This design was run with a modified .lib file in place of the original IHP SG13G2 PDK's. Gate delays, capacitances and power were changed (see the excerpt below), so these are not the results of the original IHP SG13G2. The PDK's .lef, .gds and wire RC files are unchanged.

===== config.mk =====
export PLATFORM = ihp-sg13g2
export DESIGN_NAME = booth_dispatcher
export DESIGN_NICKNAME = d
export VERILOG_FILES = /design/src/rtl/booth_pkg.sv /design/src/rtl/booth_operand_fifo.sv /design/src/rtl/booth_dispatcher.sv
export SDC_FILE = /design/constraint.sdc
export NUM_CORES = 1
export LEC_CHECK = 0
export BUFFER_PORTS_ARGS = -buffer_cell sg13g2_buf_2
export CORE_ASPECT_RATIO = 1.25
export CORE_MARGIN = 20
export CORE_UTILIZATION = 45
export CTS_CLUSTER_SIZE = 4
export DETAILED_ROUTE_END_ITERATION = 10
export GPL_TIMING_DRIVEN = 1
export LIB_FILES = /design/modified/sg13g2_stdcell_typ_1p20V_25C.lib
export PLACE_DENSITY = 0.64
export SYNTH_ARGS = -nofsm -noshare
export SYNTH_HDL_FRONTEND = slang
export SYNTH_SLANG_ARGS = --single-unit

===== constraint.sdc =====
create_clock -name clk -period 2.7 [get_ports clk]
set_input_delay 0.405 -clock clk [delete_from_list [all_inputs] [get_ports clk]]
set_output_delay 0.405 -clock clk [all_outputs]
set_load 0.005 [all_outputs]

===== src/rtl/booth_pkg.sv =====
// Shared types and default sizing for the Booth multiplier dispatcher.
package booth_pkg;

    localparam int BOOTH_W       = 8;
    localparam int BOOTH_DEPTH   = 4;
    localparam int BOOTH_TIMEOUT = 64;
    localparam int BOOTH_TAGW    = 4;

    typedef enum logic [1:0] {
        IDLE  = 2'd0,
        ISSUE = 2'd1,
        WAIT  = 2'd2
    } disp_state_t;

endpackage


===== src/rtl/booth_operand_fifo.sv =====
// Operand-pair FIFO: stores {a, b, tag} entries, exposes the head combinationally.
// Pushes while full and pops while empty are dropped internally.
module booth_operand_fifo #(
    parameter int W     = 8,
    parameter int TAGW  = 4,
    parameter int DEPTH = 4
) (
    input  logic                     clk,
    input  logic                     reset,
    input  logic                     push,
    input  logic [W-1:0]             push_a,
    input  logic [W-1:0]             push_b,
    input  logic [TAGW-1:0]          push_tag,
    input  logic                     pop,
    output logic [W-1:0]             head_a,
    output logic [W-1:0]             head_b,
    output logic [TAGW-1:0]          head_tag,
    output logic [$clog2(DEPTH):0]   count,
    output logic                     full,
    output logic                     empty
);

    localparam int PW = $clog2(DEPTH);
    localparam int EW = 2 * W + TAGW;
    localparam logic [PW:0] DEPTH_C = (PW + 1)'(DEPTH);

    logic [EW-1:0] mem [DEPTH];
    logic [PW-1:0] wr_ptr;
    logic [PW-1:0] rd_ptr;
    logic          do_push;
    logic          do_pop;

    assign do_push = push && !full;
    assign do_pop  = pop && !empty;

    assign full  = (count == DEPTH_C);
    assign empty = (count == '0);

    assign {head_a, head_b, head_tag} = mem[rd_ptr];

    // Entry storage; contents need no reset because count gates every read.
    always_ff @(posedge clk) begin
        if (do_push) begin
            mem[wr_ptr] <= {push_a, push_b, push_tag};
        end
    end

    // Pointers wrap naturally since DEPTH is a power of two.
    always_ff @(posedge clk) begin
        if (!reset) begin
            wr_ptr <= '0;
            rd_ptr <= '0;
            count  <= '0;
        end else begin
            if (do_push) begin
                wr_ptr <= wr_ptr + PW'(1);
            end
            if (do_pop) begin
                rd_ptr <= rd_ptr + PW'(1);
            end
            case ({do_push, do_pop})
                2'b10:   count <= count + (PW + 1)'(1);
                2'b01:   count <= count - (PW + 1)'(1);
                default: count <= count;
            endcase
        end
    end

endmodule


===== src/rtl/booth_dispatcher.sv =====
// Feeds queued operand pairs to a sequential multiplier one at a time and
// returns each product with its tag through a valid/ready result slot.
// A watchdog turns a missing done into an error result.
//
// state | meaning
// ------+---------------------------------------------------------------
// IDLE  | waiting for a queued pair and a free result slot
// ISSUE | mul_start high for one cycle, watchdog cleared
// WAIT  | operands held; first cycle ignores done (stale level), then
//       | done captures the product, or watchdog expiry reports error
module booth_dispatcher
    import booth_pkg::*;
#(
    parameter int W       = BOOTH_W,
    parameter int DEPTH   = BOOTH_DEPTH,
    parameter int TIMEOUT = BOOTH_TIMEOUT,
    parameter int TAGW    = BOOTH_TAGW
) (
    input  logic              clk,
    input  logic              reset,
    input  logic              in_valid,
    output logic              in_ready,
    input  logic [W-1:0]      in_a,
    input  logic [W-1:0]      in_b,
    input  logic [TAGW-1:0]   in_tag,
    output logic [W-1:0]      mul_a,
    output logic [W-1:0]      mul_b,
    output logic              mul_start,
    input  logic              mul_done,
    input  logic [2*W-1:0]    mul_m,
    output logic              out_valid,
    input  logic              out_ready,
    output logic [2*W-1:0]    out_m,
    output logic [TAGW-1:0]   out_tag,
    output logic              out_err,
    output logic              busy
);

    localparam int CW = $clog2(TIMEOUT + 1);
    // Last WAIT cycle: the counter would reach TIMEOUT on this edge.
    localparam logic [CW-1:0] WD_LAST = CW'(TIMEOUT - 1);

    disp_state_t state;
    disp_state_t state_nxt;

    logic [W-1:0]           head_a;
    logic [W-1:0]           head_b;
    logic [TAGW-1:0]        head_tag;
    logic [$clog2(DEPTH):0] fifo_count;
    logic                   fifo_full;
    logic                   fifo_empty;

    logic                   push;
    logic                   pop;
    logic                   slot_free;
    logic                   done_ok;
    logic                   timed_out;
    logic [CW-1:0]          wdog;
    logic [TAGW-1:0]        tag_q;

    assign push      = in_valid && in_ready;
    assign in_ready  = !fifo_full;
    assign slot_free = !out_valid || out_ready;
    assign busy      = (state != IDLE) || (fifo_count != '0);

    booth_operand_fifo #(
        .W     (W),
        .TAGW  (TAGW),
        .DEPTH (DEPTH)
    ) u_fifo (
        .clk      (clk),
        .reset    (reset),
        .push     (push),
        .push_a   (in_a),
        .push_b   (in_b),
        .push_tag (in_tag),
        .pop      (pop),
        .head_a   (head_a),
        .head_b   (head_b),
        .head_tag (head_tag),
        .count    (fifo_count),
        .full     (fifo_full),
        .empty    (fifo_empty)
    );

    // State register.
    always_ff @(posedge clk) begin
        if (!reset) begin
            state <= IDLE;
        end else begin
            state <= state_nxt;
        end
    end

    // Next-state decode.
    always_comb begin
        state_nxt = state;
        case (state)
            IDLE: begin
                if (pop) begin
                    state_nxt = ISSUE;
                end
            end
            ISSUE: begin
                state_nxt = WAIT;
            end
            WAIT: begin
                if (done_ok || timed_out) begin
                    state_nxt = IDLE;
                end
            end
            default: begin
                state_nxt = IDLE;
            end
        endcase
    end

    // Per-state outputs and strobes; done beats the watchdog in the same cycle.
    always_comb begin
        mul_start = 1'b0;
        pop       = 1'b0;
        done_ok   = 1'b0;
        timed_out = 1'b0;
        case (state)
            IDLE: begin
                pop = !fifo_empty && slot_free;
            end
            ISSUE: begin
                mul_start = 1'b1;
            end
            WAIT: begin
                done_ok   = mul_done && (wdog != '0);
                timed_out = !done_ok && (wdog == WD_LAST);
            end
            default: begin
                mul_start = 1'b0;
            end
        endcase
    end

    // Operand/tag registers load on pop; watchdog clears in ISSUE, counts in WAIT.
    always_ff @(posedge clk) begin
        if (!reset) begin
            mul_a <= '0;
            mul_b <= '0;
            tag_q <= '0;
            wdog  <= '0;
        end else begin
            if (pop) begin
                mul_a <= head_a;
                mul_b <= head_b;
                tag_q <= head_tag;
            end
            if (state == ISSUE) begin
                wdog <= '0;
            end else if (state == WAIT) begin
                wdog <= wdog + CW'(1);
            end
        end
    end

    // Result slot: loads on completion, drains on handshake, otherwise holds.
    always_ff @(posedge clk) begin
        if (!reset) begin
            out_valid <= 1'b0;
            out_m     <= '0;
            out_tag   <= '0;
            out_err   <= 1'b0;
        end else if (done_ok || timed_out) begin
            out_valid <= 1'b1;
            out_m     <= done_ok ? mul_m : '0;
            out_tag   <= tag_q;
            out_err   <= !done_ok;
        end else if (out_valid && out_ready) begin
            out_valid <= 1'b0;
        end
    end

endmodule


===== ihp-sg13g2_excerpts/config.mk =====
# Some lines of ihp-sg13g2/config.mk
# The design's config.mk overrides what is set with ?=.
export DONT_USE_CELLS += \
sg13g2_lgcp_1 \
sg13g2_sighold \
sg13g2_slgcp_1 \
sg13g2_dfrbp_2
export IO_PLACER_V ?= Metal2
export IO_PLACER_H ?= Metal3
export CORE_MARGIN ?= 17.5
export PLACE_DENSITY ?= 0.65
export MIN_ROUTING_LAYER    ?= Metal2
export MAX_ROUTING_LAYER    ?= Metal5

===== ihp-sg13g2_excerpts/tech.lef =====
# Some lines of ihp-sg13g2/lef/sg13g2_tech.lef
LAYER Metal2
  TYPE ROUTING ;
  DIRECTION VERTICAL ;
  PITCH 0.48 ;
  WIDTH 0.20 ;
END Metal2
LAYER Metal3
  TYPE ROUTING ;
  DIRECTION HORIZONTAL ;
  PITCH 0.42 ;
  WIDTH 0.20 ;
END Metal3
LAYER Metal4
  TYPE ROUTING ;
  DIRECTION VERTICAL ;
  PITCH 0.48 ;
  WIDTH 0.20 ;
END Metal4
LAYER Metal5
  TYPE ROUTING ;
  DIRECTION HORIZONTAL ;
  PITCH 0.42 ;
  WIDTH 0.20 ;
END Metal5
# Some lines of ihp-sg13g2/lef/sg13g2_stdcell.lef
SITE CoreSite
  CLASS CORE ;
  SIZE 0.48 BY 3.78 ;
END CoreSite

===== ihp-sg13g2_excerpts/setRC.tcl =====
# Some lines of ihp-sg13g2/setRC.tcl
# kohm/um and pF/um, for estimates until the routed wires are extracted.
set_layer_rc -layer Metal2 -resistance 2.53519E-03 -capacitance 1.69121E-04
set_layer_rc -layer Metal3 -resistance 1.54329E-03 -capacitance 1.82832E-04
set_layer_rc -layer Metal4 -resistance 6.31424E-04 -capacitance 1.66454E-04
set_layer_rc -layer Metal5 -resistance 6.84051E-04 -capacitance 8.57431E-05
set_wire_rc -signal -resistance 2.07259E-03 -capacitance 1.73072E-04
set_wire_rc -clock -resistance 2.48603E-03 -capacitance 1.44812E-04

===== ihp-sg13g2_excerpts/modified/cells.lib =====
/* Modified .lib (not the original IHP SG13G2 values) */
/* An excerpt, not the whole library; the values are the modified ones that the flow read. Cells:
   for some kinds of gate, the type with the most total area after synthesis of the first run. It
   also covers part of the worst setup path after layout of the first run. Some of that path's arcs
   have their delay table, with only the index points near the path's slews and loads. Of an arc's
   conditions, only those that set its delay on the path are kept. Further tables are examples, with
   their first few index points only. Everything else is left out. */
/* /design/modified/sg13g2_stdcell_typ_1p20V_25C.lib (modified) */
library (sg13g2_stdcell_typ_1p20V_25C) {
  delay_model : table_lookup;
  capacitive_load_unit (1,pf);
  leakage_power_unit : "1pW";
  time_unit : "1ns";
  voltage_unit : "1V";
  nom_voltage : 1.2;
  power_lut_template (POWER_7x7ds1) {
    variable_1 : input_transition_time;
    variable_2 : total_output_net_capacitance;
  }
  lu_table_template (TIMING_DELAY_7x7ds1) {
    variable_1 : input_net_transition;
    variable_2 : total_output_net_capacitance;
  }
  power_lut_template (passive_POWER_7x1ds1) {
    variable_1 : input_transition_time;
  }
  cell (sg13g2_a21oi_1) {
    area : 9.072;
    cell_leakage_power : 76.6996;
    pin (Y) {
      direction : "output";
      function : "!((A1*A2)+B1)";
      internal_power () {
        related_pin : "B1";
        rise_power (POWER_7x7ds1) {
          index_1 ("0.0186, 0.0966");
          index_2 ("0.001, 0.0234, 0.039");
          values ( \
            "0.00158744, 0.00190417, 0.00187495", \
            "0.00154536, 0.00172801, 0.00176201" \
          );
        }
      }
    }
    pin (A1) {
      direction : "input";
      capacitance : 0.00385782;
    }
    pin (A2) {
      direction : "input";
      capacitance : 0.00390335;
    }
    pin (B1) {
      direction : "input";
      capacitance : 0.00368421;
    }
  }
  cell (sg13g2_a21oi_2) {
    area : 14.5152;
    pin (Y) {
      direction : "output";
      function : "!((A1*A2)+B1)";
      timing () {
        related_pin : "A2";
        timing_sense : negative_unate;
        timing_type : combinational;
        cell_rise (TIMING_DELAY_7x7ds1) {
          index_1 ("0.0966, 0.174");
          index_2 ("0.001, 0.0468, 0.078");
          values ( \
            "0.136675, 0.380809, 0.538205", \
            "0.164491, 0.429242, 0.588247" \
          );
        }
      }
    }
    pin (A1) {
      direction : "input";
      capacitance : 0.00744069;
    }
    pin (A2) {
      direction : "input";
      capacitance : 0.00778276;
    }
    pin (B1) {
      direction : "input";
      capacitance : 0.00721934;
    }
  }
  cell (sg13g2_and2_1) {
    area : 9.072;
    cell_leakage_power : 83.9421;
    pin (X) {
      direction : "output";
      function : "(A*B)";
      timing () {
        related_pin : "A";
        timing_sense : positive_unate;
        timing_type : combinational;
        cell_rise (TIMING_DELAY_7x7ds1) {
          index_1 ("0.0186, 0.0966");
          index_2 ("0.001, 0.0234, 0.039");
          values ( \
            "0.0629826, 0.128328, 0.169846", \
            "0.0935628, 0.159833, 0.201278" \
          );
        }
      }
    }
    pin (A) {
      direction : "input";
      capacitance : 0.00249171;
    }
    pin (B) {
      direction : "input";
      capacitance : 0.0024854;
    }
  }
  cell (sg13g2_buf_4) {
    area : 14.5152;
    cell_leakage_power : 232.774;
    pin (X) {
      direction : "output";
      function : "A";
      timing () {
        related_pin : "A";
        timing_sense : positive_unate;
        timing_type : combinational;
        cell_fall (TIMING_DELAY_7x7ds1) {
          index_1 ("0.3294, 0.6408, 1.263");
          index_2 ("0.001, 0.0936, 0.156");
          values ( \
            "0.170819, 0.248009, 0.286166", \
            "0.220472, 0.30765, 0.346826", \
            "0.278652, 0.381259, 0.421229" \
          );
        }
      }
    }
    pin (A) {
      direction : "input";
      capacitance : 0.0053311;
    }
  }
  cell (sg13g2_dfrbpq_1) {
    area : 48.9888;
    cell_leakage_power : 474.78;
    pin (Q) {
      direction : "output";
      function : "IQ";
      timing () {
        related_pin : "CLK";
        timing_sense : non_unate;
        timing_type : rising_edge;
        cell_rise (TIMING_DELAY_7x7ds1) {
          index_1 ("0.0186, 0.0966");
          index_2 ("0.001, 0.0234, 0.039");
          values ( \
            "0.248536, 0.352274, 0.421146", \
            "0.308274, 0.412926, 0.481983" \
          );
        }
      }
    }
    pin (CLK) {
      direction : "input";
      capacitance : 0.00393295;
      internal_power () {
        rise_power (passive_POWER_7x1ds1) {
          index_1 ("0.0186, 0.0966, 0.174");
          values ( \
            "0.00740136, 0.00714254, 0.00716022" \
          );
        }
      }
    }
    pin (D) {
      direction : "input";
      capacitance : 0.00201586;
    }
    pin (RESET_B) {
      direction : "input";
      capacitance : 0.00722306;
    }
    ff (IQ,IQN) {
      clear : "RESET_B'";
      clocked_on : "CLK";
      next_state : "D";
    }
  }
  cell (sg13g2_inv_1) {
    area : 5.4432;
    cell_leakage_power : 63.0032;
    pin (Y) {
      direction : "output";
      function : "!(A)";
      timing () {
        related_pin : "A";
        timing_sense : negative_unate;
        timing_type : combinational;
        cell_rise (TIMING_DELAY_7x7ds1) {
          index_1 ("0.0186, 0.0966, 0.174");
          index_2 ("0.001, 0.0234");
          values ( \
            "0.0224155, 0.0925376", \
            "0.0434184, 0.138843", \
            "0.0539106, 0.175523" \
          );
        }
      }
    }
    pin (A) {
      direction : "input";
      capacitance : 0.0031542;
    }
  }
  cell (sg13g2_mux2_1) {
    area : 18.144;
    cell_leakage_power : 155.194;
    pin (X) {
      direction : "output";
      function : "(!S*A0)+(S*A1)";
      timing () {
        related_pin : "S";
        timing_sense : negative_unate;
        timing_type : combinational;
        when : "(A0 * !A1)";
        cell_rise (TIMING_DELAY_7x7ds1) {
          index_1 ("0.0186, 0.0966");
          index_2 ("0.001, 0.0234");
          values ( \
            "0.174499, 0.279054", \
            "0.224783, 0.329496" \
          );
        }
      }
      internal_power () {
        related_pin : "S";
        rise_power (POWER_7x7ds1) {
          index_1 ("0.0186, 0.0966");
          index_2 ("0.001, 0.0234, 0.039");
          values ( \
            "0.00762449, 0.00794419, 0.00796729", \
            "0.00754776, 0.00785125, 0.00790031" \
          );
        }
      }
    }
    pin (A0) {
      direction : "input";
      capacitance : 0.00305861;
    }
    pin (A1) {
      direction : "input";
      capacitance : 0.00317307;
    }
    pin (S) {
      direction : "input";
      capacitance : 0.00555534;
    }
  }
  cell (sg13g2_nand2b_1) {
    area : 9.072;
    cell_leakage_power : 117.042;
    pin (Y) {
      direction : "output";
      function : "!(!A_N*B)";
    }
    pin (A_N) {
      direction : "input";
      capacitance : 0.00239913;
    }
    pin (B) {
      direction : "input";
      capacitance : 0.00323715;
    }
  }
  cell (sg13g2_nand3_1) {
    area : 9.072;
    pin (Y) {
      direction : "output";
      function : "!(A*B*C)";
      timing () {
        related_pin : "C";
        timing_sense : negative_unate;
        timing_type : combinational;
        cell_fall (TIMING_DELAY_7x7ds1) {
          index_1 ("0.174, 0.3294, 0.6408");
          index_2 ("0.0234, 0.039, 0.0648");
          values ( \
            "0.297718, 0.410362, 0.593955", \
            "0.351561, 0.470694, 0.65826", \
            "0.44074, 0.574091, 0.776047" \
          );
        }
      }
    }
    pin (A) {
      direction : "input";
      capacitance : 0.00308135;
    }
    pin (B) {
      direction : "input";
      capacitance : 0.00322015;
    }
    pin (C) {
      direction : "input";
      capacitance : 0.00318771;
    }
  }
  cell (sg13g2_nor2_1) {
    area : 7.2576;
    cell_leakage_power : 51.4126;
    pin (Y) {
      direction : "output";
      function : "!(A+B)";
    }
    pin (A) {
      direction : "input";
      capacitance : 0.00282783;
    }
    pin (B) {
      direction : "input";
      capacitance : 0.00271473;
    }
  }
  cell (sg13g2_nor2_2) {
    area : 10.8864;
    pin (Y) {
      direction : "output";
      function : "!(A+B)";
      timing () {
        related_pin : "B";
        timing_sense : negative_unate;
        timing_type : combinational;
        cell_fall (TIMING_DELAY_7x7ds1) {
          index_1 ("0.174, 0.3294");
          index_2 ("0.001, 0.0234");
          values ( \
            "0.0650996, 0.151238", \
            "0.0811745, 0.201474" \
          );
        }
      }
    }
    pin (A) {
      direction : "input";
      capacitance : 0.00539709;
    }
    pin (B) {
      direction : "input";
      capacitance : 0.00521202;
    }
  }
  cell (sg13g2_o21ai_1) {
    area : 9.072;
    cell_leakage_power : 127.906;
    pin (Y) {
      direction : "output";
      function : "!((A1+A2)*B1)";
      timing () {
        related_pin : "A1";
        timing_sense : negative_unate;
        timing_type : combinational;
        cell_rise (TIMING_DELAY_7x7ds1) {
          index_1 ("0.0186, 0.0966, 0.174");
          index_2 ("0.001, 0.0234, 0.039");
          values ( \
            "0.108283, 0.362276, 0.536194", \
            "0.154464, 0.414772, 0.589149", \
            "0.184492, 0.459699, 0.634714" \
          );
        }
      }
    }
    pin (A1) {
      direction : "input";
      capacitance : 0.00357384;
    }
    pin (A2) {
      direction : "input";
      capacitance : 0.00354104;
    }
    pin (B1) {
      direction : "input";
      capacitance : 0.00340221;
    }
  }
  cell (sg13g2_or3_1) {
    area : 12.7008;
    cell_leakage_power : 135.335;
    pin (X) {
      direction : "output";
      function : "(A+B+C)";
      timing () {
        related_pin : "A";
        timing_sense : positive_unate;
        timing_type : combinational;
        cell_rise (TIMING_DELAY_7x7ds1) {
          index_1 ("0.0186, 0.0966, 0.174");
          index_2 ("0.001, 0.0234");
          values ( \
            "0.0877967, 0.179788", \
            "0.143401, 0.235929", \
            "0.181205, 0.275218" \
          );
        }
      }
    }
    pin (A) {
      direction : "input";
      capacitance : 0.00352815;
    }
    pin (B) {
      direction : "input";
      capacitance : 0.00343758;
    }
    pin (C) {
      direction : "input";
      capacitance : 0.00326819;
    }
  }
  cell (sg13g2_tiehi) {
    area : 7.2576;
    cell_leakage_power : 36.5816;
    pin (L_HI) {
      direction : "output";
      function : "1";
    }
  }
  cell (sg13g2_xnor2_1) {
    area : 14.5152;
    cell_leakage_power : 118.808;
    pin (Y) {
      direction : "output";
      function : "!(A^B)";
      timing () {
        related_pin : "A";
        timing_sense : non_unate;
        timing_type : combinational;
        cell_rise (TIMING_DELAY_7x7ds1) {
          index_1 ("0.0186, 0.0966, 0.174");
          index_2 ("0.001, 0.0234, 0.039");
          values ( \
            "0.0598357, 0.205057, 0.303982", \
            "0.0901316, 0.240441, 0.339767", \
            "0.108952, 0.271004, 0.371187" \
          );
        }
      }
    }
    pin (A) {
      direction : "input";
      capacitance : 0.00601532;
    }
    pin (B) {
      direction : "input";
      capacitance : 0.00544449;
    }
  }
}

The following results are with the modified .lib, not the original.
### Word-level counts from Yosys, hierarchy flattened

Memories as Yosys holds them, arrays and structs flattened. A register that Yosys moved wholly into a read port is not among the register bits.
Cells that the tools add are included.

* logic and storage cells: 62
* bits in writable memories: 80
* input bits: 41
* bits in registers: 38
* memories kept: 1

Memory list
* u_fifo.mem: words 4, width 20, read ports 1, clocked after memory_dff 1, wr ports 1, line booth_operand_fifo.sv:27 `logic [EW-1:0] mem [DEPTH];`

* add/subtract/negate cells: 5
* reductions and logical operators: 25
* bitwise gates (word level): 1
* muxes and demuxes: 13
* equality and inequality tests: 8

Operator list (number)
* $mux W16: 1
* $mux W1: 8
* $add A7 B1 Y7 const B: 1
* $eq A7 B6 Y1 const B: 1
* $logic_and A1 B1 Y1: 7
* $reduce_bool A7 Y1: 1
* $logic_not A1 Y1: 6
* $pmux W2 S3: 1
* $pmux W3 S2: 1
* $reduce_bool A2 Y1: 3
* $add A2 B1 Y2 const B: 2
* $eq A2 B1 Y1 const B: 2
* $eq A2 B2 Y1 const B: 2
* $mux W2: 2
* $add A3 B1 Y3 const B: 1
* $eq A3 B3 Y1 const B: 1
* $logic_not A3 Y1: 1
* $logic_or A1 B1 Y1: 3
* $reduce_bool A3 Y1: 1
* $sub A3 B1 Y3 const B: 1
* $logic_not A2 Y1: 1
* $ne A2 B1 Y1 const B: 1
* $ne A2 B2 Y1 const B: 1
* $reduce_and A2 Y1: 1
* 2 further kinds: 2

### Depth between registers and ports, before layout

Gate-level depths: netlist of the first run.

* depth after elaboration: 8
* gate-level depth with buffers: 7
* mapped depth without buffers: 4

### Modules after synthesis

Synthesis of the first run repeated with hierarchy kept, for this count alone.

* cell total of the unflattened synthesis: 467
* area total of the unflattened synthesis: 11405.3 sq um

Modules (own cells, without submodules)
* booth_operand_fifo: area each 7214.1 sq um, times used 1, cells an instance 248, seq. area each 4360.0 sq um
* booth_dispatcher: area each 4191.3 sq um, times used 1, cells an instance 219, seq. area each 2498.4 sq um

### Worst setup path after synthesis of the first run

Ideal clock, no wire load.

* path kind: register to register
* start: register u_fifo.count[1]
* end: memory u_fifo.mem[0][0] (netlist name)
* cell stages (with the launch flop): 6
* library setup time: 0.204 ns
* arrival: 1.334 ns
* required time: 2.496 ns
* buffers on the path: 1
* path slack: 1.161 ns
* cell sequence: dfrbpq_1 > nor2_2 > a21o_1 > nor3_2 > buf_2 > mux2_1

* cells in the longest elaborated chain, start to end: 6

Ends and longest elaborated chain
* start: declaration: line booth_operand_fifo.sv:18 `output logic [$clog2(DEPTH):0] count,`
* start signal: assignment: line booth_operand_fifo.sv:62 `2'b10: count <= count + (PW + 1)'(1);`
* start signal: assignment: line booth_operand_fifo.sv:63 `2'b01: count <= count - (PW + 1)'(1);`
* start signal: assignment: line booth_operand_fifo.sv:64 `default: count <= count;`
* $eq A3 B3 Y1 *: line booth_operand_fifo.sv:36 `assign full = (count == DEPTH_C);`
* $logic_not A1 Y1 *: line booth_operand_fifo.sv:33, booth_dispatcher.sv:62
* $logic_and A1 B1 Y1: line booth_dispatcher.sv:61 `assign push = in_valid && in_ready;`
* $logic_and A1 B1 Y1 *: line booth_operand_fifo.sv:33 `assign do_push = push && !full;`
* $mux W1 *: line booth_operand_fifo.sv:43 `if (do_push) begin`
* $mux W1 (not written as such) *: line booth_operand_fifo.sv:44 `mem[wr_ptr] <= {push_a, push_b, push_tag};`
* end: declaration: line booth_operand_fifo.sv:27

Mark *: on every way between the ends. The rest lies on a longest branch, timed or not.

### Final worst setup path of the first run

* start: register u_fifo.count[1]
* end: memory u_fifo.mem[2][11] (netlist name)

Same word-level chain as after synthesis.

### The excerpt's cells in the synthesized netlist of the first run

Instances and area
* dfrbpq_1: number 138, area 6760.5 sq um
* mux2_1: number 87, area 1578.5 sq um
* a21oi_1: number 24, area 217.7 sq um
* nand2b_1: number 23, area 208.7 sq um
* nand3_1: number 20, area 181.4 sq um
* o21ai_1: number 17, area 154.2 sq um
* buf_4: number 9, area 130.6 sq um
* inv_1: number 24, area 130.6 sq um
* xnor2_1: number 8, area 116.1 sq um
* and2_1: number 11, area 99.8 sq um
* nor2_1: number 12, area 87.1 sq um
* a21oi_2: number 3, area 43.5 sq um
* nor2_2: number 3, area 32.7 sq um
* or3_1: number 2, area 25.4 sq um
* tiehi: number 1, area 7.3 sq um
* other types (19): number 94, area 1496.9 sq um
* all cells: number 476, area 11271.1 sq um

### Cell delays on the worst setup path of the routed design of the first run

Loads are pin plus wire capacitance. Wire resistance can move a delay away from a plain table lookup.

* path kind: register to register
* launch clock arrival: 0.4587 ns

Arcs
* dfrbpq_1: arc CLK->Q, edge in and out rise->rise, input wire delay 0.0000 ns, input slew 0.0304 ns, load capacitance 0.0302 pF, cell delay 0.3914 ns, output arrival 0.8501 ns
* nor2_2: arc B->Y, edge in and out rise->fall, input wire delay 0.0003 ns, input slew 0.2036 ns, load capacitance 0.0181 pF, cell delay 0.1388 ns, output arrival 0.9892 ns
* a21oi_2: arc A2->Y, edge in and out fall->rise, input wire delay 0.0002 ns, input slew 0.0991 ns, load capacitance 0.0256 pF, cell delay 0.2690 ns, output arrival 1.2584 ns
* nand3_1: arc C->Y, edge in and out rise->fall, input wire delay 0.0005 ns, input slew 0.2384 ns, load capacitance 0.0595 pF, cell delay 0.5815 ns, output arrival 1.8404 ns
* buf_4: arc A->X, edge in and out fall->fall, input wire delay 0.0006 ns, input slew 0.5982 ns, load capacitance 0.0699 pF, cell delay 0.2768 ns, output arrival 2.1178 ns
* mux2_1: arc S->X, edge in and out fall->rise, input wire delay 0.0010 ns, input slew 0.0904 ns, load capacitance 0.0080 pF, cell delay 0.2534 ns, output arrival 2.3722 ns

* arrival: 2.3723 ns
* required time: 2.9502 ns
* path slack: 0.5779 ns

The following results are with the modified .lib, not the original.
==> results of run 1 <==
[worst max-delay path, delay by kind of cell (launching register included)]
family                 cells  cell delay, ps
and+or+nand+nor            2             720
buffers and inverters      1             280
AOI/OAI and AO/OA          1             270
DFF                        1             390
muxes                      1             250
[Yosys cell counts, drive strengths merged, types with 5 or more instances]
| cell | n |
|---|---|
| buf | 31 |
| nor2 | 15 |
| o21ai | 17 |
| and2 | 11 |
| mux2 | 87 |
| a21oi | 27 |
| nand2 | 22 |
| nor3 | 5 |
| nand3 | 20 |
| mux4 | 20 |
| xnor2 | 8 |
| dfrbpq | 138 |
| inv | 24 |
| nand2b | 23 |
[state kept, by name, summed over array words and instances (netlist names)]
register and count:
mul_b 8, mul_a 8, u_fifo.mem 80, u_fifo.count 3
out_m 16, tag_q 4, wdog 7, state 2
out_valid 1, out_tag 4, u_fifo.wr_ptr 2, u_fifo.rd_ptr 2
out_err 1
[area by class of cell]
class	count	area, sq um	area share (%)
sequential	138	6760	46.4
timing repair buffer	118	1030	7.04
tie	138	1000	6.88
inverter	24	131	0.897
clock buffer	59	1590	10.9
multi-input combinational	282	4050	27.8
[per-stage QoR]
stage	cell area, sq um	power [mW]	hold slack, ps
after floorplan	12300	3.12	464
after global placement	13000	3.35	477
after detailed placement	13000	3.39	478
after CTS	14600	5.57	156
after global routing	14600	5.79	159
final	14600	5.52	187
[routing by layer]
| layer | vias up | global-route usage (%) | part of all wire [%] |
|---|---|---|---|
| Metal1 | 2223 | - | - |
| Metal2 | 1827 | 17.4 | 56 |
| Metal3 | 27 | 10.4 | 43 |
| Metal4 | 0 | 0 | 0.75 |
| Metal5 | - | 0 | 0 |
[power groups by stage]
stage	clock network, mW	registers (mW)	logic [mW]
after floorplan	0	2.40	0.725
after global placement	0	2.47	0.890
after CTS	2.18	2.46	0.922
after global routing	2.28	2.50	1.00
after detailed placement	0	2.48	0.911
final	2.15	2.46	0.908
[cells by family (layout without fill, tap and decap cells)]
family	after synthesis	after routing	synth area share (%)
xor+xnor	10	10	1.29
simple gates	116	116	9.61
other cells	1	138	0.0644
mux	107	107	20.8
flops	138	138	60.0
compound gates	49	49	4.30
buf+inv	55	201	3.99
[path summary, 6_finish.rpt]
kind / end / cells past startpoint / startpoint / slack, ps
hold reg to reg: out_m[4]$_SDFFE_PN0P_ / 2 / out_m[4]$_SDFFE_PN0P_ / 490
setup reg to reg: u_fifo.mem[2][11]$_DFFE_PP_ / 5 / u_fifo.count[1]$_SDFFE_PN0P_ / 580
hold / removal: out_m[4]$_SDFFE_PN0P_ / 3 / mul_m[4] / 190
setup / recovery: u_fifo.mem[2][11]$_DFFE_PP_ / 5 / u_fifo.count[1]$_SDFFE_PN0P_ / 580
==> key figures, run 1 <==
Status
  – Status: finished, violations left
  – Failing checks: fanout limit

Yosys
  – Gate Count Post-Synth: ~480
  – Seq cells post-synth: 138
  – Top cells by area, synth: dfrbpq_1, mux2_1, mux4_1
  – Synth warn: 1
  – Area share of the largest cell type after synthesis: between 50% and 60%
  – Area leader, netlist: dfrbpq_1
  – Most used DFF post-synth: dfrbpq_1
  – Post-synthesis sequential area ratio: approximately 60%
  – Syn_area_per_cell: 23.7 sq um
  – Count of cell types in the netlist: 34
  – Post-Syn Area: 0.0113 sq mm

Route
  – DR iter-0 viols: ~150
  – Router iterations before antenna repair: 5
  – DRC errors left: 0
  – Vias per cell: 5.37
  – Metal4 wire len: ~140 um
  – Number of routed nets with antenna violations: 0
  – Final wirelength: about 19,000 um
  – Via count: slightly above 4,000
  – Wire length per cell: ~25 um
  – Metal3 wire length: between 8000 and 9000 um
  – Metal2 WL: 10,700 um

Placement
  – Placed Cells: 700
  – Post-place setup slack: 577 ps
  – I/O Buffers: ~80
  – Post-detail-place hpwl: between 10,000 and 15,000 um
  – Routability-driven placement congestion ratio: between 0.5 and 0.6

Timing
  – Slew @ Worst Pin: 613 ps
  – Max-fanout violation count: 1
  – Clk_skew: ~3.9 ps
  – Final hold vios: 0
  – Rel. slew slack: 75.6%
  – RSZ-0062 raised after global routing: no
  – Setup TNS: 0 ps
  – Final WS setup: 578 ps
  – Tcrit/Tclk final: 78.6%
  – Final min period: 2120 ps
  – Final Max Slew Viols: 0
  – Final setup fails: 0
  – Fmax: 471 MHz

CTS
  – Post-cts resize count: 0
  – Worst-Skew Late Latency: 460 ps
  – Post-CTS setup buffers: 0
  – TritonCTS clock tree: done
  – CTS buffer count: 49
  – Root buffer cell: buf_8
  – Hold_buf cts: 0
  – CTS Sinks: 138
  – Max Buffers Root-to-Sink: 3
  – H-tree Lvls: 5
  – Clk slew on worst S/H paths: 30 ps

Die
  – Core Rows: 46
  – Well Taps: 0
  – Core area: ~0.025 sq mm
  – Die Footprint: about 0.04 sq mm
  – Die Y: 217 um
  – I/O pin count: between 80 and 90
  – Die X: roughly 180 um
  – Initial core utilization: 45.9%

Global routing
  – First-pass GRT wire length: 31,000 um
  – Vias in the first global route: 4,588
  – Largest net degree at the start of global routing: 17
  – GRT Util Overall: 6.76%
  – GRT overflow: 0
  – Initial antenna violation count: 0

Power and ir drop
  – Psw: approximately 1.6 mW
  – Sequential share of power: 44.5%
  – Max VDD drop: approximately 0.0083 V
  – Gate power share: 16.5%
  – P_leak: a little under 500 nW
  – Internal power: 3.96 mW
  – Pwr per Cell Area: 379 mW/mm^2
  – Clk pwr share: 39.0%
  – Switching share of power: 28.2%

Hold path
  – Worst min-delay path class: input port to register

Final layout
  – Layout area overhead: 29.2%
  – Layout cell share with drive strength beyond 1: 20.7%
  – Commonest cells after routing, fill and taps aside: dfrbpq_1, tiehi, buf_2
  – Layout net count: 792
  – Fillers: approximately 1,200
  – Antenna diode count: 0
  – Fin cells: 759
  – Post-layout util: 59.4%

Worst setup path
  – CP Capture Type: register
  – Max stage delay on crit path: a little under 600 ps
  – CP Data Required Time: 2950 ps
  – CP max FO: 8
  – CP Data Arrival Time: about 2400 ps
  – WS Path Type: register to register
  – Critical-path top delay cell: nand3_1
  – Crit-path cells: nor2_2 > a21oi_2 > nand3_1 > buf_4 > mux2_1
  – Crit start category: register

Flow run
  – Max-Cap Viols: 0
(Power assumes the default switching activity.)
==> run 2: changes to the inputs <==
clock period = 1.99 ns   (was 2.7 ns; I/O delays follow)
The following results are with the modified .lib, not the original.
==> run 2 against run 1 <==
Net effect:
- the run still ends with fanout limit unresolved
- flip-flop and latch count is the same
- critical path depth up 2
- clock skew up 1.0 ps
- critical endpoint is now u_fifo.mem[3][10]$_DFFE_PP_
- largest cell class unchanged
- largest power group unchanged
==> key figures, run 2 (synthesis gave the netlist of run 1 again) <==
Timing
  – Rel. slew slack: 82.7%
  – WHS: 78.5 ps
  – Final WS setup: 125 ps
  – Final min period: 1860 ps
  – Max-fanout violation count: 1
  – Clk_skew: 4.99 ps
  – Tcrit/Tclk final: 93.7%
  – Final hold vios: 0
  – Final Max Slew Viols: 0
  – Slew @ Worst Pin: 435 ps
  – Final setup fails: 0
  – Fmax: between 500 and 600 MHz

Die
  – Core area: 0.0245 sq mm
  – Core Rows: 46
  – Die X: 182 um
  – Die Y: between 200 and 250 um
  – Well Taps: 0
  – Initial core utilization: 45.9%
  – I/O pin count: between 80 and 90
  – Die Footprint: 0.0394 sq mm

Global routing
  – Vias in the first global route: about 4,500
  – First-pass GRT wire length: between 30,000 and 40,000 um
  – Largest net degree at the start of global routing: 17
  – GRT overflow: 0
  – Initial antenna violation count: 0
  – GRT Util Overall: 6.62%

Power and ir drop
  – Pwr per Cell Area: 512 mW/mm^2
  – Gate power share: 16.5%
  – Psw: around 2.1 mW
  – Max VDD drop: 0.00878 V
  – Internal power: 5.39 mW
  – Sequential share of power: approximately 44%
  – Clk pwr share: between 30% and 40%
  – Switching share of power: 28.2%
  – P_leak: between 400 and 500 nW

Worst setup path
  – Reg2reg end: u_fifo.mem[3][10]$_DFFE_PP_
  – Worst reg2reg path depth: 7
  – WS Path Type: register to register
  – Critical R2R Launch: u_fifo.count[0]$_SDFFE_PN0P_
  – CP Data Required Time: roughly 2300 ps
  – CP Data Arrival Time: 2130 ps
  – CP Capture Type: register
  – Flop2flop setup slack: 130 ps
  – Crit start category: register
  – CP max FO: 8

Placement
  – Post-place setup slack: -10.0 ps
  – I/O Buffers: between 80 and 90
  – Post-detail-place hpwl: about 14,000 um
  – Routability-driven placement congestion ratio: ~0.55
  – Placement Cell Area: 0.0130 sq mm

Final layout
  – Max reg flops: 80
  – Most flops, register: u_fifo.mem
  – Top Registers: u_fifo.mem x80, out_m x16
  – Antenna diode count: 0
  – Layout cell share with drive strength beyond 1: 21.9%
  – Layout net count: 800
  – Post-route cell area: 0.0147 sq mm
  – Layout area overhead: 30.1%
  – Commonest cells after routing, fill and taps aside: dfrbpq_1, tiehi, buf_2
  – Post-layout util: 59.7%

Route
  – DR iter-0 viols: 108
  – Via count: 4,110
  – Number of routed nets with antenna violations: 0
  – Router iterations before antenna repair: 4
  – DRC errors left: 0
  – Vias per cell: ~5.4
  – Wire length per cell: 24.5 um
  – Final wirelength: ~19,000 um

Hold path
  – Hold_sp: reset
  – WHS Endpoint: mul_a[7]$_SDFFE_PN0P_
  – Worst min-delay path class: input port to register
  – Hold depth: 2

CTS
  – Clk slew on worst S/H paths: 30 ps
  – TritonCTS clock tree: done
  – Worst-Skew Late Latency: 460 ps
  – CTS buffer count: 49
  – Root buffer cell: buf_8
  – Max Buffers Root-to-Sink: 3
  – CTS Sinks: 138
  – Hold_buf cts: 0
  – H-tree Lvls: 5

Status
  – Status: finished, violations left
  – Failing checks: fanout limit

Flow run
  – Max-Cap Viols: 0
## run 2: cell types whose count changed in the layout (fill, tap and decap cells not counted), sizes merged
cell and change:
buf +8
## run 2: worst max-delay path by stage
stage	startpoint	endpoint	slack [ps]	cells after the start
floorplan	u_fifo.count[1]$_SDFFE_PN0P_	u_fifo.mem[0][0]$_DFFE_PP_	450	5
global placement	u_fifo.count[0]$_SDFFE_PN0P_	u_fifo.mem[1][4]$_DFFE_PP_	50	6
detailed placement	u_fifo.count[0]$_SDFFE_PN0P_	u_fifo.mem[1][16]$_DFFE_PP_	-10	6
CTS	u_fifo.count[0]$_SDFFE_PN0P_	u_fifo.mem[1][10]$_DFFE_PP_	30	6
global route	u_fifo.count[0]$_SDFFE_PN0P_	u_fifo.mem[3][10]$_DFFE_PP_	-9	7
finish	u_fifo.count[0]$_SDFFE_PN0P_	u_fifo.mem[3][10]$_DFFE_PP_	130	7
## run 2: metrics by stage
stage / instances / setup TNS, ps / power [mW]
CTS: 764 / 0 / 7.57
finish: 767 / 0 / 7.51
floorplan: 613 / 0 / 4.24
detailed placement: 705 / -20.5 / 4.61
global placement: 705 / 0 / 4.57
global route: 767 / -15.0 / 7.87
## run 2: power groups by stage
stage,Combinational [mW],Clock [mW],Sequential [mW]
after floorplan,0.983,0,3.25
after global placement,1.23,0,3.35
after detailed placement,1.24,0,3.36
after CTS,1.25,2.98,3.34
after global routing,1.36,3.12,3.39
final,1.24,2.93,3.33
## run 2: layer usage
| layer | vias up | global-route usage (%) | wire length, um |
|---|---|---|---|
| Metal5 | - | 0 | 0 |
| Metal1 | 2242 | - | - |
| Metal3 | 36 | 10.2 | 8290 |
| Metal2 | 1832 | 17.1 | 10300 |
| Metal4 | 0 | 0 | 163 |
## run 2: critical path: stages (launching register included)
cell	delay, ps
dfrbpq_1	380
nor2_2	150
a21oi_2	270
buf_1	130
nand3_1	100
buf_2	200
buf_2	190
mux2_1	250
## run 2: repair_timing
action,in CTS,in global routing
setup endpoints to repair,8,47
hold endpoints to repair,0,0
setup buffers,0,4
gates resized for setup,1,4
## run 2: final cells by class
class | instances | area [sq um]
fillers | 1207 | 9880
multi-input cells | 282 | 4050
inverters | 24 | 131
tie cells | 138 | 1000
flip-flops and latches | 138 | 6760
clock buffers | 59 | 1590
repair buffers | 126 | 1120
==> run 3: changes to the inputs <==
ABC_AREA = 1   (was unset)
REMOVE_ABC_BUFFERS = 1   (was unset)
The following results are with the modified .lib, not the original.
==> run 3 against run 2 <==
Net effect:
- the run still ends with fanout limit unresolved
- clock power barely moved
- sequential power up 12%
- global-route usage is 0.37 points higher
- critical path type unchanged
- largest power group unchanged
==> key figures, run 3 <==
Global routing
  – First-pass GRT wire length: about 34,000 um
  – Vias in the first global route: around 5,500
  – Grt Metal3 use: 11.3%
  – GRT overflow: 0
  – Largest net degree at the start of global routing: 17
  – Initial antenna violation count: 0
  – GRT Util Overall: 6.98%
  – Grt Metal4 use: 0%
  – Grt peak-use layer: Metal2
  – Metal2 usage: 17.3%

CTS
  – Hold_buf cts: 0
  – CTS buffer count: 49
  – Post-CTS setup buffers: 0
  – Max Buffers Root-to-Sink: 3
  – Post-cts resize count: 0
  – TritonCTS clock tree: done
  – Clk slew on worst S/H paths: roughly 30 ps
  – Worst-Skew Late Latency: roughly 470 ps
  – Root buffer cell: buf_8
  – H-tree Lvls: 5
  – CTS Sinks: 138

Flow run
  – Max-Cap Viols: 0

Placement
  – Placement Cell Area: approximately 0.014 sq mm
  – Post-place setup slack: 191 ps
  – Post-detail-place hpwl: 16,000 um
  – I/O Buffers: 81
  – Routability-driven placement congestion ratio: between 0.5 and 0.6

Final layout
  – Layout area overhead: 25.8%
  – Post-route cell area: 0.0155 sq mm
  – Layout cell share with drive strength beyond 1: 21.1%
  – Max reg flops: 80
  – Top Registers: u_fifo.mem x80, out_m x16
  – Antenna diode count: 0
  – Layout net count: 1,071
  – Commonest cells after routing, fill and taps aside: dfrbpq_1, tiehi, nand2_1
  – Most flops, register: u_fifo.mem

Timing
  – Final hold vios: 0
  – Setup TNS: 0 ps
  – Final setup fails: 0
  – Final min period: 1830 ps
  – Rel. slew slack: 89.5%
  – Fmax: 547 MHz
  – RSZ-0062 raised after global routing: no
  – Final Max Slew Viols: 0
  – Final WS setup: 161 ps
  – Tcrit/Tclk final: 91.9%
  – Max-fanout violation count: 1
  – Clk_skew: roughly 16 ps
  – Slew @ Worst Pin: 264 ps

Route
  – DR iter-0 viols: 186
  – Metal2 WL: about 12,000 um
  – Via count: 5,220
  – Router iterations before antenna repair: 4
  – Final wirelength: 21,200 um
  – Metal4 wire len: 177 um
  – Metal3 wire length: 9480 um
  – Wire length per cell: 20.4 um
  – Number of routed nets with antenna violations: 0
  – Vias per cell: 5.03
  – DRC errors left: 0

Power and ir drop
  – P_leak: 540 nW
  – Pwr per Cell Area: 562 mW/mm^2
  – Max VDD drop: approximately 0.0088 V
  – Overall Power: 8.69 mW

Worst setup path
  – CP Data Arrival Time: 2090 ps
  – Crit start category: register
  – CP max FO: 7
  – CP Data Required Time: 2250 ps
  – WS Path Type: register to register
  – CP Capture Type: register

Yosys
  – Synth warn: 1
  – Most used DFF post-synth: dfrbpq_1
  – Area share of the largest cell type after synthesis: 55.0%
  – Post-synthesis compound-gate area fraction: 11.4%
  – Gate Count Post-Synth: roughly 740
  – Synth cell count leaders: dfrbpq_1, nand2_1, o21ai_1
  – Largest family of logic cells by synthesized area: simple AND/OR/NAND/NOR gates
  – Count of cell types in the netlist: 27
  – Syn_area_per_cell: ~17 sq um
  – Post-synthesis sequential area ratio: 55.0%
  – Post-Syn Area: 0.0123 sq mm
  – Top cells by area, synth: dfrbpq_1, o21ai_1, nand2_1
  – Most common cell in the synthesized netlist: dfrbpq_1
  – Post-synthesis simple-gate area fraction: 24.5%
  – Area leader, netlist: dfrbpq_1
  – Seq cells post-synth: 138
  – Xor/xnor share of the synthesized area: less than 1%
  – Mux cell area share after synthesis: 0%

Hold path
  – Worst min-delay path class: input port to register

Die
  – Well Taps: 0
  – Die Footprint: 0.0422 sq mm
  – Initial core utilization: 46.0%
  – Core area: about 0.027 sq mm
  – Die X: 188 um
  – Die Y: 225 um
  – I/O pin count: 82
  – Core Rows: between 40 and 50

Status
  – Failing checks: fanout limit
  – Status: finished, violations left
-- run 3: worst max-delay path, stage by stage (launching register included) --
cell and delay [ps]:
dfrbpq_1 350, nor2_2 130, nand2_2 80, nand2_2 140, inv_4 70, nand2_2 90
nor2_2 200, buf_2 210, buf_2 180, nor2_2 80, a21oi_2 100
-- run 3: per-stage QoR --
stage / hold WS, ps / cells / utilization [%]
3_5_place_dp: 461 / 979 / 51.9
6_report: 75.5 / 1038 / 57.8
3_3_place_gp: 454 / 979 / 51.9
2_1_floorplan: 411 / 825 / -
4_1_cts: 45.8 / 1038 / 57.8
5_1_grt: 37.2 / 1038 / 57.8
-- run 3: area by class of cell --
class | instances | area, sq um
clock buffers | 59 | 1590
fillers | 1467 | 11300
inverters | 57 | 332
multi-input cells | 492 | 4430
flip-flops and latches | 138 | 6760
tie cells | 138 | 1000
repair buffers | 154 | 1340
-- run 3: worst paths after layout --
check	depth (start not counted)	to	slack (ps)	from
setup / recovery	10	u_fifo.mem[3][11]$_DFFE_PP_	160	u_fifo.count[0]$_SDFFE_PN0P_
hold reg to reg	2	u_fifo.mem[1][2]$_DFFE_PP_	470	u_fifo.mem[1][2]$_DFFE_PP_
setup reg to reg	10	u_fifo.mem[3][11]$_DFFE_PP_	160	u_fifo.count[0]$_SDFFE_PN0P_
hold / removal	3	u_fifo.mem[2][17]$_DFFE_PP_	80	in_a[5]
-- run 3: report_power, final --
part,switching [mW],internal (mW)
clock network,1.31,1.63
registers,0.323,3.40
logic,1.25,0.792
-- run 3: cells by family (layout without fill, tap and decap cells) --
| family | count (synthesis) | after routing |
|---|---|---|
| buf+inv | 105 | 270 |
| compound gates | 143 | 143 |
| other cells | 1 | 138 |
| flops | 138 | 138 |
| simple gates | 348 | 348 |
| xor+xnor | 1 | 1 |
-- run 3: layer usage --
metal	vias to the layer above	part of all wire (%)
Metal5	-	0
Metal4	0	0.83
Metal3	32	45
Metal2	2232	54
Metal1	2956	-
